==> src/rtl/md_pkg.sv <==
`default_nettype none
// ---------------------------------------------------------------------------
// md_pkg : shared particle types and broadcast-sequencer definitions
// Rev 1.0
// ---------------------------------------------------------------------------
package md_pkg;

  localparam int PARTICLE_ID_W    = 8;
  localparam int BCAST_RD_LATENCY = 2;

  typedef logic [PARTICLE_ID_W-1:0] particle_id_t;

  localparam particle_id_t PID_FIRST = particle_id_t'(1);

  typedef enum logic [2:0] {
    IDLE     = 3'd0,
    WAIT_CNT = 3'd1,
    BCAST    = 3'd2,
    DRAIN    = 3'd3,
    DONE     = 3'd4
  } bcast_state_t;

  typedef struct packed {
    logic         valid;
    particle_id_t id;
    logic         last;
  } bcast_beat_t;

endpackage
`default_nettype wire

==> src/rtl/particle_broadcast_ctrl_if.sv <==
`default_nettype none
// ---------------------------------------------------------------------------
// particle_broadcast_ctrl_if : control, memory-read and output-beat bundle
// Rev 1.0
// ---------------------------------------------------------------------------
interface particle_broadcast_ctrl_if;
  import md_pkg::*;

  logic         start;
  particle_id_t particle_count;
  logic         count_valid;
  logic         ds_ready;
  logic         rd_en;
  particle_id_t rd_addr;
  logic         out_valid;
  particle_id_t out_id;
  logic         out_last;
  logic         busy;
  logic         broadcast_done;

  modport slave (
    input  start, particle_count, count_valid, ds_ready,
    output rd_en, rd_addr, out_valid, out_id, out_last, busy, broadcast_done
  );

  modport master (
    output start, particle_count, count_valid, ds_ready,
    input  rd_en, rd_addr, out_valid, out_id, out_last, busy, broadcast_done
  );

endinterface
`default_nettype wire

==> src/rtl/bcast_delay_line.sv <==
`default_nettype none
// ---------------------------------------------------------------------------
// bcast_delay_line : DEPTH-stage shift register aligning beats with memory data
// Rev 1.0
// ---------------------------------------------------------------------------
module bcast_delay_line
  import md_pkg::*;
#(
  parameter int DEPTH = BCAST_RD_LATENCY
) (
  input  logic        clk,
  input  logic        rst_n,
  input  bcast_beat_t beat_in,
  output bcast_beat_t beat_out,
  output logic        pending
);

  bcast_beat_t stage [DEPTH];

  always_ff @(posedge clk or negedge rst_n) begin
    if (!rst_n) begin
      for (int i = 0; i < DEPTH; i++) stage[i] <= '0;
    end else begin
      stage[0] <= beat_in;
      for (int i = 1; i < DEPTH; i++) stage[i] <= stage[i-1];
    end
  end

  // The output stage is excluded so the drain can finish on the out_last beat itself.
  always_comb begin
    pending = 1'b0;
    for (int i = 0; i < DEPTH - 1; i++) pending = pending | stage[i].valid;
  end

  assign beat_out = stage[DEPTH-1];

endmodule
`default_nettype wire

==> src/rtl/particle_broadcast_ctrl.sv <==
`default_nettype none
// ---------------------------------------------------------------------------
// particle_broadcast_ctrl : walks one home cell and issues its particles
// Rev 1.0
// ---------------------------------------------------------------------------
module particle_broadcast_ctrl
  import md_pkg::*;
#(
  parameter int RD_LATENCY = BCAST_RD_LATENCY
) (
  input  logic                      clk,
  input  logic                      rst_n,
  particle_broadcast_ctrl_if.slave  bus
);

  bcast_state_t state, state_nxt;
  particle_id_t next_id;
  particle_id_t count_q;
  logic         issue;
  logic         issue_last;
  logic         pending;
  bcast_beat_t  beat_in;
  bcast_beat_t  beat_out;

  always_ff @(posedge clk or negedge rst_n) begin
    if (!rst_n) state <= IDLE;
    else        state <= state_nxt;
  end

  // Equality against the latched count lets an all-ones count finish without wrap.
  assign issue_last = (next_id == count_q);

  always_comb begin
    state_nxt = state;
    issue     = 1'b0;
    case (state)
      IDLE:     if (bus.start) state_nxt = WAIT_CNT;
      WAIT_CNT: if (bus.count_valid)
                  state_nxt = (bus.particle_count == '0) ? DONE : BCAST;
      BCAST: begin
        issue = bus.ds_ready;
        if (issue && issue_last) state_nxt = DRAIN;
      end
      DRAIN:    if (!pending) state_nxt = DONE;
      DONE:     state_nxt = IDLE;
      default:  state_nxt = IDLE;
    endcase
  end

  always_ff @(posedge clk or negedge rst_n) begin
    if (!rst_n) begin
      next_id <= PID_FIRST;
      count_q <= '0;
    end else begin
      if (state == IDLE && bus.start) next_id <= PID_FIRST;
      else if (issue)                 next_id <= next_id + PID_FIRST;
      if (state == WAIT_CNT && bus.count_valid) count_q <= bus.particle_count;
    end
  end

  always_comb begin
    beat_in       = '0;
    beat_in.valid = issue;
    beat_in.id    = issue ? next_id : '0;
    beat_in.last  = issue && issue_last;
  end

  bcast_delay_line #(
    .DEPTH (RD_LATENCY)
  ) u_delay (
    .clk      (clk),
    .rst_n    (rst_n),
    .beat_in  (beat_in),
    .beat_out (beat_out),
    .pending  (pending)
  );

  assign bus.rd_en          = issue;
  assign bus.rd_addr        = issue ? (next_id - PID_FIRST) : '0;
  assign bus.out_valid      = beat_out.valid;
  assign bus.out_id         = beat_out.id;
  assign bus.out_last       = beat_out.last;
  assign bus.busy           = (state != IDLE);
  assign bus.broadcast_done = (state == DONE);

endmodule
`default_nettype wire
==> src/flat_wrapper.sv <==
// flat-port wrapper written by rule: the top's interface ports become plain ports
module particle_broadcast_ctrl_flat import md_pkg::*;
#(
  parameter int RD_LATENCY = BCAST_RD_LATENCY
)
  (clk, rst_n, bus_start, bus_particle_count, bus_count_valid, bus_ds_ready, bus_rd_en, bus_rd_addr, bus_out_valid, bus_out_id, bus_out_last, bus_busy, bus_broadcast_done);
  particle_broadcast_ctrl_if bus_i ();
  input  logic clk;
  input  logic rst_n;
  input wire logic [$bits(bus_i.start)-1:0] bus_start;
  input wire logic [$bits(bus_i.particle_count)-1:0] bus_particle_count;
  input wire logic [$bits(bus_i.count_valid)-1:0] bus_count_valid;
  input wire logic [$bits(bus_i.ds_ready)-1:0] bus_ds_ready;
  output wire logic [$bits(bus_i.rd_en)-1:0] bus_rd_en;
  output wire logic [$bits(bus_i.rd_addr)-1:0] bus_rd_addr;
  output wire logic [$bits(bus_i.out_valid)-1:0] bus_out_valid;
  output wire logic [$bits(bus_i.out_id)-1:0] bus_out_id;
  output wire logic [$bits(bus_i.out_last)-1:0] bus_out_last;
  output wire logic [$bits(bus_i.busy)-1:0] bus_busy;
  output wire logic [$bits(bus_i.broadcast_done)-1:0] bus_broadcast_done;
  assign bus_i.start = bus_start;
  assign bus_i.particle_count = bus_particle_count;
  assign bus_i.count_valid = bus_count_valid;
  assign bus_i.ds_ready = bus_ds_ready;
  assign bus_rd_en = bus_i.rd_en;
  assign bus_rd_addr = bus_i.rd_addr;
  assign bus_out_valid = bus_i.out_valid;
  assign bus_out_id = bus_i.out_id;
  assign bus_out_last = bus_i.out_last;
  assign bus_busy = bus_i.busy;
  assign bus_broadcast_done = bus_i.broadcast_done;
  particle_broadcast_ctrl #(.RD_LATENCY(RD_LATENCY)) u_core (.clk(clk), .rst_n(rst_n), .bus(bus_i));
endmodule
==> config.mk <==
export PLATFORM = asap7
export DESIGN_NAME = particle_broadcast_ctrl_flat
export DESIGN_NICKNAME = d
export VERILOG_FILES = /design/src/rtl/md_pkg.sv /design/src/rtl/particle_broadcast_ctrl_if.sv /design/src/rtl/bcast_delay_line.sv /design/src/rtl/particle_broadcast_ctrl.sv /design/src/flat_wrapper.sv
export SDC_FILE = /design/constraint.sdc
export NUM_CORES = 1
export LEC_CHECK = 0
export ABC_AREA = 0
export BUFFER_PORTS_ARGS = -buffer_cell BUFx2_ASAP7_75t_R
export CAP_MARGIN = 20
export CORE_MARGIN = 2
export CORE_UTILIZATION = 24
export CORNER = TC
export CTS_BUF_LIST = BUFx4_ASAP7_75t_R BUFx8_ASAP7_75t_R
export CTS_CLUSTER_SIZE = 10
export DETAILED_ROUTE_END_ITERATION = 8
export PLACE_DENSITY = 0.39
export SLEW_MARGIN = 20
export SYNTH_ARGS = -nofsm -noshare
export SYNTH_HDL_FRONTEND = slang
export SYNTH_SLANG_ARGS = --single-unit
==> constraint.sdc <==
# times in ps, capacitances in fF
create_clock -name clk -period 410 [get_ports clk]
set_input_delay 123 -clock clk [delete_from_list [all_inputs] [get_ports clk]]
set_output_delay 123 -clock clk [all_outputs]
set_load 0.5 [all_outputs]
## Word level (Yosys, flattened, before mapping)

Cells that the tools add are included.

| word-level totals | value |
|---|---|
| register bits after elaboration | 39 |
| input bits | 13 |
| output and inout bits | 21 |
| logic and storage cells | 40 |

| cells by class | value |
|---|---|
| add/subtract/negate cells | 2 |
| equal/unequal tests | 9 |
| multiplexer cells | 11 |
| reduce and logical (&&, ||, !) cells | 9 |

Operators with widths:

| kind | number |
|---|---|
| 2-to-1 mux 8 bit | 4 |
| 2-to-1 mux 3 bit | 5 |
| one-hot mux 3 bit (4 select lines) | 1 |
| adder 8 x 1 -> 8 bit (second input constant) | 1 |
| equality test 8 bit | 1 |
| zero test 8 bit | 1 |
| subtractor 8 x 1 -> 8 bit (second input constant) | 1 |
| equality test 3 x 2 -> 1 bit (second input constant) | 2 |
| != test 2 bit (second input constant) | 3 |
| logical AND 1 bit | 4 |
| AND reduction 4 bit | 1 |
| equality test 3 x 1 -> 1 bit (second input constant) | 1 |
| equality test 3 bit (second input constant) | 1 |
| zero test 3 bit | 1 |
| nonzero test 3 bit | 1 |
| != test 2 x 1 -> 1 bit (second input constant) | 1 |
| nonzero test 2 bit | 1 |
| 2-to-1 mux 1 bit | 1 |

## Logic depth before layout (Yosys ltp)

Gate-level depths: netlist of the first run.

| logic depth | value |
|---|---|
| depth in word-level cells | 4 |
| mapped depth | 7 |
| mapped depth without buffers | 4 |

## Cells and area by module

From an unflattened synthesis of the first run, not the netlist that was laid out.

| second synthesis, totals | value |
|---|---|
| cell total of the unflattened synthesis | 192 |
| area, all modules | 29.073 um2 |

By module, submodules not included:

| module | times used | cells each | area an instance (um2) | sequential area each (um2) |
|---|---|---|---|---|
| particle_broadcast_ctrl | 1 | 141 | 19.260 | 7.203 |
| bcast_delay_line | 1 | 51 | 9.812 | 7.582 |

## Least setup slack after synthesis of the first run

Ideal clock, no wire load.

| path | value |
|---|---|
| path kind | in2out |
| start point | in bus_ds_ready |
| end point | out bus_rd_addr[2] |
| data arrival time | 237.6 ps |
| data required time | 287.0 ps |
| slack | 49.4 ps |
| stages on the path | 5 |
| path buffers | 1 |
| path through | INVx1 > OR3x1 > BUFx2 > INVx1 > OA21x2 |

| between the ends | value |
|---|---|
| cells in the longest elaborated chain, start to end | 2 |

Ends and longest elaborated chain:

| what | line | text |
|---|---|---|
| start: declaration | flat_wrapper.sv:13 | `input wire logic [$bits(bus_i.ds_ready)-1:0] bus_ds_ready;` |
| 2-to-1 mux 1 bit | particle_broadcast_ctrl.sv:36 | `case (state)` |
| via bus_rd_en | flat_wrapper.sv:14 | `output wire logic [$bits(bus_i.rd_en)-1:0] bus_rd_en;` |
| 2-to-1 mux 8 bit | particle_broadcast_ctrl.sv:79 | `assign bus.rd_addr = issue ? (next_id - PID_FIRST) : '0;` |
| end: declaration | flat_wrapper.sv:15 | `output wire logic [$bits(bus_i.rd_addr)-1:0] bus_rd_addr;` |

The timed path passes the listed nets, and every way through them passes these cells.

## Worst setup path in the final report of the first run

| path | value |
|---|---|
| start point | reg u_core.next_id[3] |
| end point | out bus_rd_addr[7] |

| between the ends | value |
|---|---|
| cells in the longest elaborated chain, start to end | 2 |

Ends and longest elaborated chain:

| what | line | text |
|---|---|---|
| start: declaration | particle_broadcast_ctrl.sv:17 | `particle_id_t next_id;` |
| start signal: assignment | particle_broadcast_ctrl.sv:56 | `else if (issue) next_id <= next_id + PID_FIRST;` |
| subtractor 8 x 1 -> 8 bit | particle_broadcast_ctrl.sv:79 |  |
| 2-to-1 mux 8 bit | particle_broadcast_ctrl.sv:79 |  |

No other way between the ends.

==> results of run 1 <==
## layer usage
metal	vias up	global-route usage (%)	wire length [um]
M6	0	0	0
M1	699	-	-
M4	14	1.97	53
M7	-	0	0
M2	980	6.88	237
M3	77	5.12	237
M5	0	0.821	12
## registers in the layout, summed over array words and instances (netlist names)
name / count
u_core.next_id: 8
u_core.state: 3
u_core.u_delay.pending: 1
u_core.u_delay.beat_out: 10
u_core.count_q: 8
u_core.u_delay.stage: 9
## where the power goes
group	internal (W)	switching, W	total, W
combinational	0.0000958	0.0000913	0.000187
clock	0.0000282	0.0000393	0.0000675
sequential	0.000119	0.0000161	0.000135
## synth_stat cells
library cell   n  area, um2
AND2x2         9      0.787
OR2x2          1     0.0875
NAND2x1        6      0.525
XNOR2x2        7       1.12
TIEHIx1        1     0.0437
AND4x1         3      0.306
BUFx3          1     0.0875
BUFx2         16       1.17
AND3x1         8      0.700
OR5x1          3      0.350
INVx1         28       1.22
OA21x2         8      0.816
AOI21x1        3      0.350
AND3x2         2      0.204
OA211x2        5      0.583
NOR2x1        19       1.66
AND5x1         1      0.117
BUFx6f         4      0.583
DFFASRHQNx1   39       14.8
OAI21x1        7      0.816
NOR3x1         1      0.160
AO221x1        2      0.292
AO21x1         8      0.700
OR3x1          3      0.262
XOR2x2         3      0.481
OR4x1          3      0.306
## cell type report
cell class	count	area share (%)
sequential	39	42.3
multi-input combinational	102	30.9
timing repair buffer	44	9.72
tap	78	6.51
tie	39	4.88
inverter	28	3.50
clock buffer	6	1.75
clock inverter	2	0.417
## kinds of logic after synthesis
group           count (synthesis)
other cells                     1
buf+inv                        49
simple gates                   59
flops                          39
xor+xnor                       10
compound gates                 33
## what timing repair did
action / in CTS / in global routing
setup buffers: 1 / 0
gates resized for setup: 0 / 2
endpoints found under the setup margin: 6 / 1
pin swaps: 0 / 0
## how the worst min path moves through the flow
| stage | from | endpoint | slack [ps] | depth (start not counted) |
|---|---|---|---|---|
| CTS | u_core.u_delay.stage[14] | u_core.u_delay.beat_out[4] | 44 | 1 |
| global placement | u_core.u_delay.stage[12] | u_core.u_delay.beat_out[2] | 47 | 1 |
| finish | u_core.u_delay.stage[14] | u_core.u_delay.beat_out[4] | 43 | 1 |
| floorplan | u_core.u_delay.stage[10] | u_core.u_delay.beat_out[0] | 47 | 1 |
| detailed placement | u_core.u_delay.stage[12] | u_core.u_delay.beat_out[2] | 47 | 1 |
| global route | u_core.u_delay.stage[10] | u_core.u_delay.beat_out[0] | 45 | 1 |
## through the flow
| step | instance area (um2) | utilization [%] | cells |
|---|---|---|---|
| 6_report | 34.9 | 30.7 | 338 |
| 5_1_grt | 34.9 | 30.7 | 338 |
| 4_1_cts | 34.7 | 30.6 | 338 |
| 3_5_place_dp | 33.9 | 29.8 | 329 |
| 3_3_place_gp | 33.9 | 29.8 | 329 |
| 2_1_floorplan | 30.2 | - | 229 |
## placed cells by master, fill, tap and decap left out, drive strengths merged, types with 5 or more instances in the layout
master | netlist | routed
BUF | 21 | 50
DFFASRHQN | 39 | 39
TIEHI | 1 | 39
INV | 28 | 30
NOR2 | 19 | 19
AND3 | 10 | 10
AND2 | 9 | 9
OA21 | 8 | 8
AO21 | 8 | 8
XNOR2 | 7 | 7
OAI21 | 7 | 7
NAND2 | 6 | 6
OA211 | 5 | 5
## worst max-delay path, stage by stage, from the launching register on
cell	delay, ps
DFFASRHQNx1	65
AND5x2	49
AND3x1	31
XNOR2x2	36
AND2x2	19
BUFx2	18
==> impl_results.md, run 1 <==
* Status: complete, no violations
* Final Hold Viols at 0
* Die Ht at 14.9 um
* Congestion Overflow GR at 0
* DR WL/cell at 1.60 um
* Reg2reg start: u_core.next_id[0]
* Startpoint types: flip-flop
* Nets@finish at 272
* Tot GR Track Use at 3.00%
* Cts bufs inserted at 5
* Dominant combinational cell family by area after synthesis: simple AND/OR/NAND/NOR gates
* Syn Area/Cell at 0.149 um2
* HPWL after DPL at 403 um
* Slew margin rel. at 43.9%
* CP max FO at 4
* Clock-pin slew of the registers on the worst-case setup and hold paths at 25 ps
* Site Rows at 39
* Hold-fix buffers at CTS at 0
* FF-to-FF End: u_core.next_id[7]
* Synth unique cells at 26
* RSZ-0062 raised after global routing: false
* Setup violation total in the final timing report at 0
* Multi-input logic area at 10.8 um2
* Worst setup margin at 11.5 ps
* Total Wirelength at 540 um
* DR iter-0 viols at 69
* First-pass DRT Iterations at 3
* Simple logic cell fraction of the synthesized area at 19.2%
* Reg area at 14.8 um2
* Port buffer count at 33
* Leak at 22.5 nW
* Maximum clock insertion buffer count at 2
* Worst slack, placed at 8.77 ps
* Initial Utilization at 25.1%
* Worst Hold Class: reg -> reg
* FF+latch count, synth at 39
* Synth warn at 1
* XOR/XNOR Fraction of Synth Area at 5.62%
* Worst Setup EP: bus_rd_addr[7]
* Syn Std Cell Area at 28.5 um2
* Min Clock Period, post-route at 398 ps
* Fillcell total at 564
* Die Wd at 14.9 um
* # diodes at 0
* Worst hold slack at 43.3 ps
* Mapped Cells at 191
* Vias in the first global route at 1637
* Power per cell area at 11200 nW/um2
* Fmax at 2.51 GHz
* Via count at 1770
* # IOs at 34
* H-tree levels at 2
* Post-route setup TNS at 0 ps
* Adder-Cell Fraction of Synth Area at 0%
* VDD IR max at 0.00256 V
* Period Utilization, post-route at 97.2%
* CTS root buf: BUFx4
* Overall power at 0.000390 W
* Final RePlAce weighted congestion at 0.504
* Sequential share of the synthesized area at 51.8%
* P&R area growth vs syn at 22.5%
* Max-slew violations at 0
* Core area at 114 um2
* Tightest Pin Transition at 180 ps
* Reg-to-reg slack, setup at 118 ps
* CTS tree: done
* Largest net degree at the start of global routing at 40
* Compound-Gate Fraction of Synth Area at 12.5%
* Worst setup EP type: output pin
* Reg2Reg Depth at 5
* Vias per cell at 5.24
* CP required at 287 ps
* First-pass GRT wire length at 851 um
* Crit path DAT at 275 ps
* Max Cap Viol at 0
* Post-route DRC at 0
* Share of layout cells above drive strength 1 at 33.8%
* Skew-Pair Late Insertion Delay at 57 ps
* WS Path Type: reg -> out
* Crit path launch: u_core.next_id[3]
* Post-Route Skew at 3.80 ps
* CTS sink count at 39
* ANT nets after route at 0
* Die Footprint at 222 um2
(Power assumes the default switching activity.)
==> run 2: changes to the inputs <==
Settings changed: CELL_PAD_IN_SITES_DETAIL_PLACEMENT from default to 0, CELL_PAD_IN_SITES_GLOBAL_PLACEMENT from default to 1, PLACE_DENSITY 0.39 to 0.46.
==> run 2 against run 1 <==
Clock power down 2%. Fmax down 0.51%. Flip-flop and latch count unchanged. Final area up 0.38%. Largest cell class unchanged. Global-route usage up 0.052 points.
==> impl_results.md, run 2 (synthesized netlist as in run 1, its figures left out) <==
* Vias per cell at 5.11
* H-tree levels at 2
* Die Ht at 14.9 um
* Leak at 22.7 nW
* Congestion Overflow GR at 0
* Power per cell area at 11200 nW/um2
* Tightest Pin Transition at 175 ps
* Core Util, Final at 30.8%
* Crit-path cells: AND5x2, AND3x1, XNOR2x2, AND2x2, BUFx2
* First-pass GRT wire length at 868 um
* CTS tree: done
* First-pass DRT Iterations at 2
* Worst Hold Class: reg -> reg
* Tot GR Track Use at 3.05%
* Status: complete, no violations
* Fillcell total at 590
* Max reg flops at 10
* ANT nets after route at 0
* Reg2reg start: u_core.next_id[0]
* Largest net degree at the start of global routing at 40
* Setup violation total in the final timing report at 0
* Worst setup EP type: output pin
* DR WL/cell at 1.60 um
* Most frequent cells in the layout: DFFASRHQNx1, TIEHIx1, BUFx2
* Skew-Pair Late Insertion Delay at 57 ps
* Cts bufs inserted at 5
* WS Path Type: reg -> out
* Die Wd at 14.9 um
* Via count at 1739
* Site Rows at 39
* Slowest CP cell: DFFASRHQNx1
* HPWL after DPL at 412 um
* Period Utilization, post-route at 97.7%
* Fmax at 2.50 GHz
* Post-Route Skew at 3.49 ps
* CP max stage delay at 68 ps
* Hold path startpoint: u_core.u_delay.stage[10]
* Finished Layout Cells at 340
* CP required at 287 ps
* Crit path DAT at 278 ps
* Maximum clock insertion buffer count at 2
* Port buffer count at 33
* Startpoint types: flip-flop
* Die Footprint at 222 um2
* Final RePlAce weighted congestion at 0.516
* # IOs at 34
* Post-route DRC at 0
* CP max FO at 3
* Min Clock Period, post-route at 401 ps
* Initial Utilization at 25.1%
* Slew margin rel. at 45.3%
* P&R area growth vs syn at 23.0%
* VDD IR max at 0.00258 V
* Share of layout cells above drive strength 1 at 34.4%
* DR iter-0 viols at 57
* Nets@finish at 274
* Crit path launch: u_core.next_id[0]
* Max Cap Viol at 0
* Total Wirelength at 545 um
* Post-route setup TNS at 0 ps
* DP Area at 33.8 um2
* Final Hold Viols at 0
* Max-slew violations at 0
* RSZ-0062 raised after global routing: true
* Clock-pin slew of the registers on the worst-case setup and hold paths at 26 ps
* Hold-fix buffers at CTS at 0
* Finished layout cell area at 35.1 um2
* Vias in the first global route at 1645
* CTS sink count at 39
* # diodes at 0
* Core area at 114 um2
* CTS root buf: BUFx4
* Placed insts at 328
* Worst hold slack at 45.1 ps
==> run 2: layout make-up <==
class                           instances  area, um2  area share (%)
Sequential cell                        39       14.8            42.1
Multi-Input combinational cell        102       10.8            30.8
Timing Repair Buffer                   46       3.54            10.1
Tap cell                               78       2.27            6.48
Tie cell                               39       1.71            4.86
Inverter                               28       1.22            3.49
Clock buffer                            5      0.510            1.45
Clock inverter                          3      0.233           0.665
==> run 2: routing by layer <==
layer | GRT usage (%) | routed length [um]
M6 | 0 | 0
M2 | 7.22 | 258
M7 | 0 | 0
M3 | 5.20 | 231
M4 | 1.85 | 45
M5 | 0.750 | 10
==> run 2: worst paths after layout <==
kind	slack, ps	to	cells after the start
min in group asynchronous	96	u_core.u_delay.beat_out[9]	1
worst max register to register	113	u_core.next_id[7]	5
max in group asynchronous	240	u_core.next_id[0]	1
worst min register to register	45	u_core.u_delay.beat_out[0]	1
worst max-delay path	9	bus_rd_addr[7]	5
worst min-delay path	45	u_core.u_delay.beat_out[0]	1
==> run 2: timing repair <==
item | in CTS | in global routing
pin swaps | 0 | 1
setup endpoints to repair | 6 | 1
resized for setup | 0 | 1
setup buffers | 1 | 3
==> run 2: through the flow <==
step                setup slack, ps  power (W)
CTS                            1.12   0.000394
global route                  -2.01   0.000414
global placement               15.5   0.000326
detailed placement             12.7   0.000326
finish                         9.50   0.000395
floorplan                      49.4   0.000296
==> run 2: worst max-delay path, delay by kind of cell, from the launching register on <==
family                    cells  cell delay, ps
and+or+nand+nor               3              98
DFF                           1              68
xor gates and xnor gates      1              37
buffers and inverters         1              18
==> run 2: report_power, final <==
group	total (W)	switching (W)	internal (W)
logic	0.000193	0.0000928	0.0000999
clock network	0.0000661	0.0000407	0.0000253
registers	0.000136	0.0000165	0.000119
==> run 3: changes to the inputs <==
Settings changed: PLACE_DENSITY 0.46 to 0.48.
==> run 3 against run 2 <==
Die area stayed put. Critical endpoint is now bus_rd_addr[4]. Flip-flop and latch count stayed put. Fmax is 0.44% higher. Via count is 2.1% lower. Routed wire length is 1.5% lower. Clock-buffer cell count is 1 higher. Global-route usage is 0.095 points lower. Register-to-register slack hardly changed.
==> impl_results.md, run 3 (synthesized netlist as in run 1, its figures left out) <==
* Status: complete, no violations
* Core area at 114 um2
* H-tree levels at 2
* Leak at 22.4 nW
* DR iter-0 viols at 29
* Slew margin rel. at 62.6%
* Reg2Reg Depth at 5
* Power per cell area at 11100 nW/um2
* ANT nets after route at 0
* Worst Hold Class: reg -> reg
* Final RePlAce weighted congestion at 0.511
* Die Ht at 14.9 um
* Tot GR Track Use at 2.95%
* CP max FO at 11
* Initial Utilization at 25.1%
* WS Path Type: reg -> out
* M3 wire len at 225 um
* Vias per cell at 5.04
* Clock-pin slew of the registers on the worst-case setup and hold paths at 25 ps
* Worst hold slack at 42.8 ps
* Die Wd at 14.9 um
* Clock share of power at 17.2%
* Most frequent cells in the layout: DFFASRHQNx1, TIEHIx1, BUFx2
* Reg-to-reg slack, setup at 114 ps
* Combinational share of power at 47.9%
* DRT M2 WL at 262 um
* First-pass GRT wire length at 842 um
* Port buffer count at 33
* Cell-internal power at 0.000243 W
* Nets@finish at 272
* # diodes at 0
* Sequential Power Share at 34.9%
* Switching share of total power at 37.5%
* CTS root buf: BUFx4
* DR WL/cell at 1.59 um
* Setup violation total in the final timing report at 0
* CTS sink count at 39
* Post-route DRC at 0
* Largest net degree at the start of global routing at 28
* Post-Route Skew at 3.11 ps
* M4 wire length at 38 um
* Maximum clock insertion buffer count at 2
* Startpoint types: flip-flop
* Fmax at 2.51 GHz
* Via count at 1702
* Cts bufs inserted at 5
* Max Cap Viol at 0
* Skew-Pair Late Insertion Delay at 56 ps
* Hold-fix buffers at CTS at 0
* Max reg flops at 10
* Min Clock Period, post-route at 399 ps
* Crit path DAT at 276 ps
* Max-slew violations at 0
* Tightest Pin Transition at 120 ps
* # IOs at 34
* Congestion Overflow GR at 0
* P&R area growth vs syn at 22.4%
* Total Wirelength at 537 um
* CP required at 287 ps
* Die Footprint at 222 um2
* Vias in the first global route at 1572
* Share of layout cells above drive strength 1 at 33.8%
* VDD IR max at 0.00281 V
* Core Util, Final at 30.7%
* Switch Pwr at 0.000146 W
* HPWL after DPL at 410 um
* CTS tree: done
* Worst setup EP type: output pin
* Site Rows at 39
* First-pass DRT Iterations at 2
* Period Utilization, post-route at 97.3%
* Worst hold stages at 1
* Final Hold Viols at 0
==> run 3: cell count changes in the layout (fill, tap and decap cells not counted), sizes merged <==
cell  previous run  this run
INV             31        30
BUF             51        50
==> run 3: per-layer routing <==
layer	track usage (%)	vias to the layer above	share of wire [%]
M7	0	-	0
M6	0	0	0
M1	-	699	-
M3	4.97	44	42
M2	7.03	947	49
M4	1.75	12	7.1
M5	0.839	0	1.9
==> run 3: power by group through the flow <==
stage / sequential (W) / clock (W) / combinational, W
after floorplan: 0.000137 / 0 / 0.000159
after global placement: 0.000139 / 0 / 0.000186
after detailed placement: 0.000139 / 0 / 0.000186
after CTS: 0.000135 / 0.0000694 / 0.000189
after global routing: 0.000138 / 0.0000730 / 0.000199
final: 0.000136 / 0.0000669 / 0.000187
==> run 3: through the flow <==
step	power [W]	setup WS [ps]	std cells	cell area [um2]	TNS, ps
after floorplan	0.000296	49.4	229	30.2	0
after global placement	0.000326	16.2	329	33.9	0
after global routing	0.000409	-0.462	338	34.9	-0.462
final	0.000389	11.2	338	34.9	0
after detailed placement	0.000325	13.8	329	33.9	0
after CTS	0.000394	2.57	338	34.7	0
==> run 3: worst paths after layout <==
| path | start | to |
|---|---|---|
| min reg2reg | u_core.u_delay.stage[10] | u_core.u_delay.beat_out[0] |
| max | u_core.next_id[0] | bus_rd_addr[4] |
| min in group asynchronous | rst_n | u_core.u_delay.beat_out[2] |
| min | u_core.u_delay.stage[10] | u_core.u_delay.beat_out[0] |
| max reg2reg | u_core.next_id[0] | u_core.next_id[7] |
| max in group asynchronous | rst_n | u_core.count_q[5] |
==> run 3: final cells by class <==
| type | instances | area, um2 |
|---|---|---|
| Multi-Input combinational cell | 102 | 10.8 |
| Tap cell | 78 | 2.27 |
| Sequential cell | 39 | 14.8 |
| Timing Repair Buffer | 44 | 3.37 |
| Tie cell | 39 | 1.71 |
| Fill cell | 581 | 78.8 |
| Clock inverter | 2 | 0.146 |
| Inverter | 28 | 1.22 |
| Clock buffer | 6 | 0.612 |
==> run 3: repair_timing <==
item	4_1_cts	5_1_grt
hold endpoints to repair	0	0
resized for setup	0	1
setup endpoints to repair	6	1
setup buffers	1	0
==> run 3: worst max-delay path, stage by stage (launching register included) <==
cell         delay, ps
DFFASRHQNx1         67
BUFx3               36
AND3x1              37
AND2x2              26
NOR2x1              10
OA21x2              24
BUFx2               18
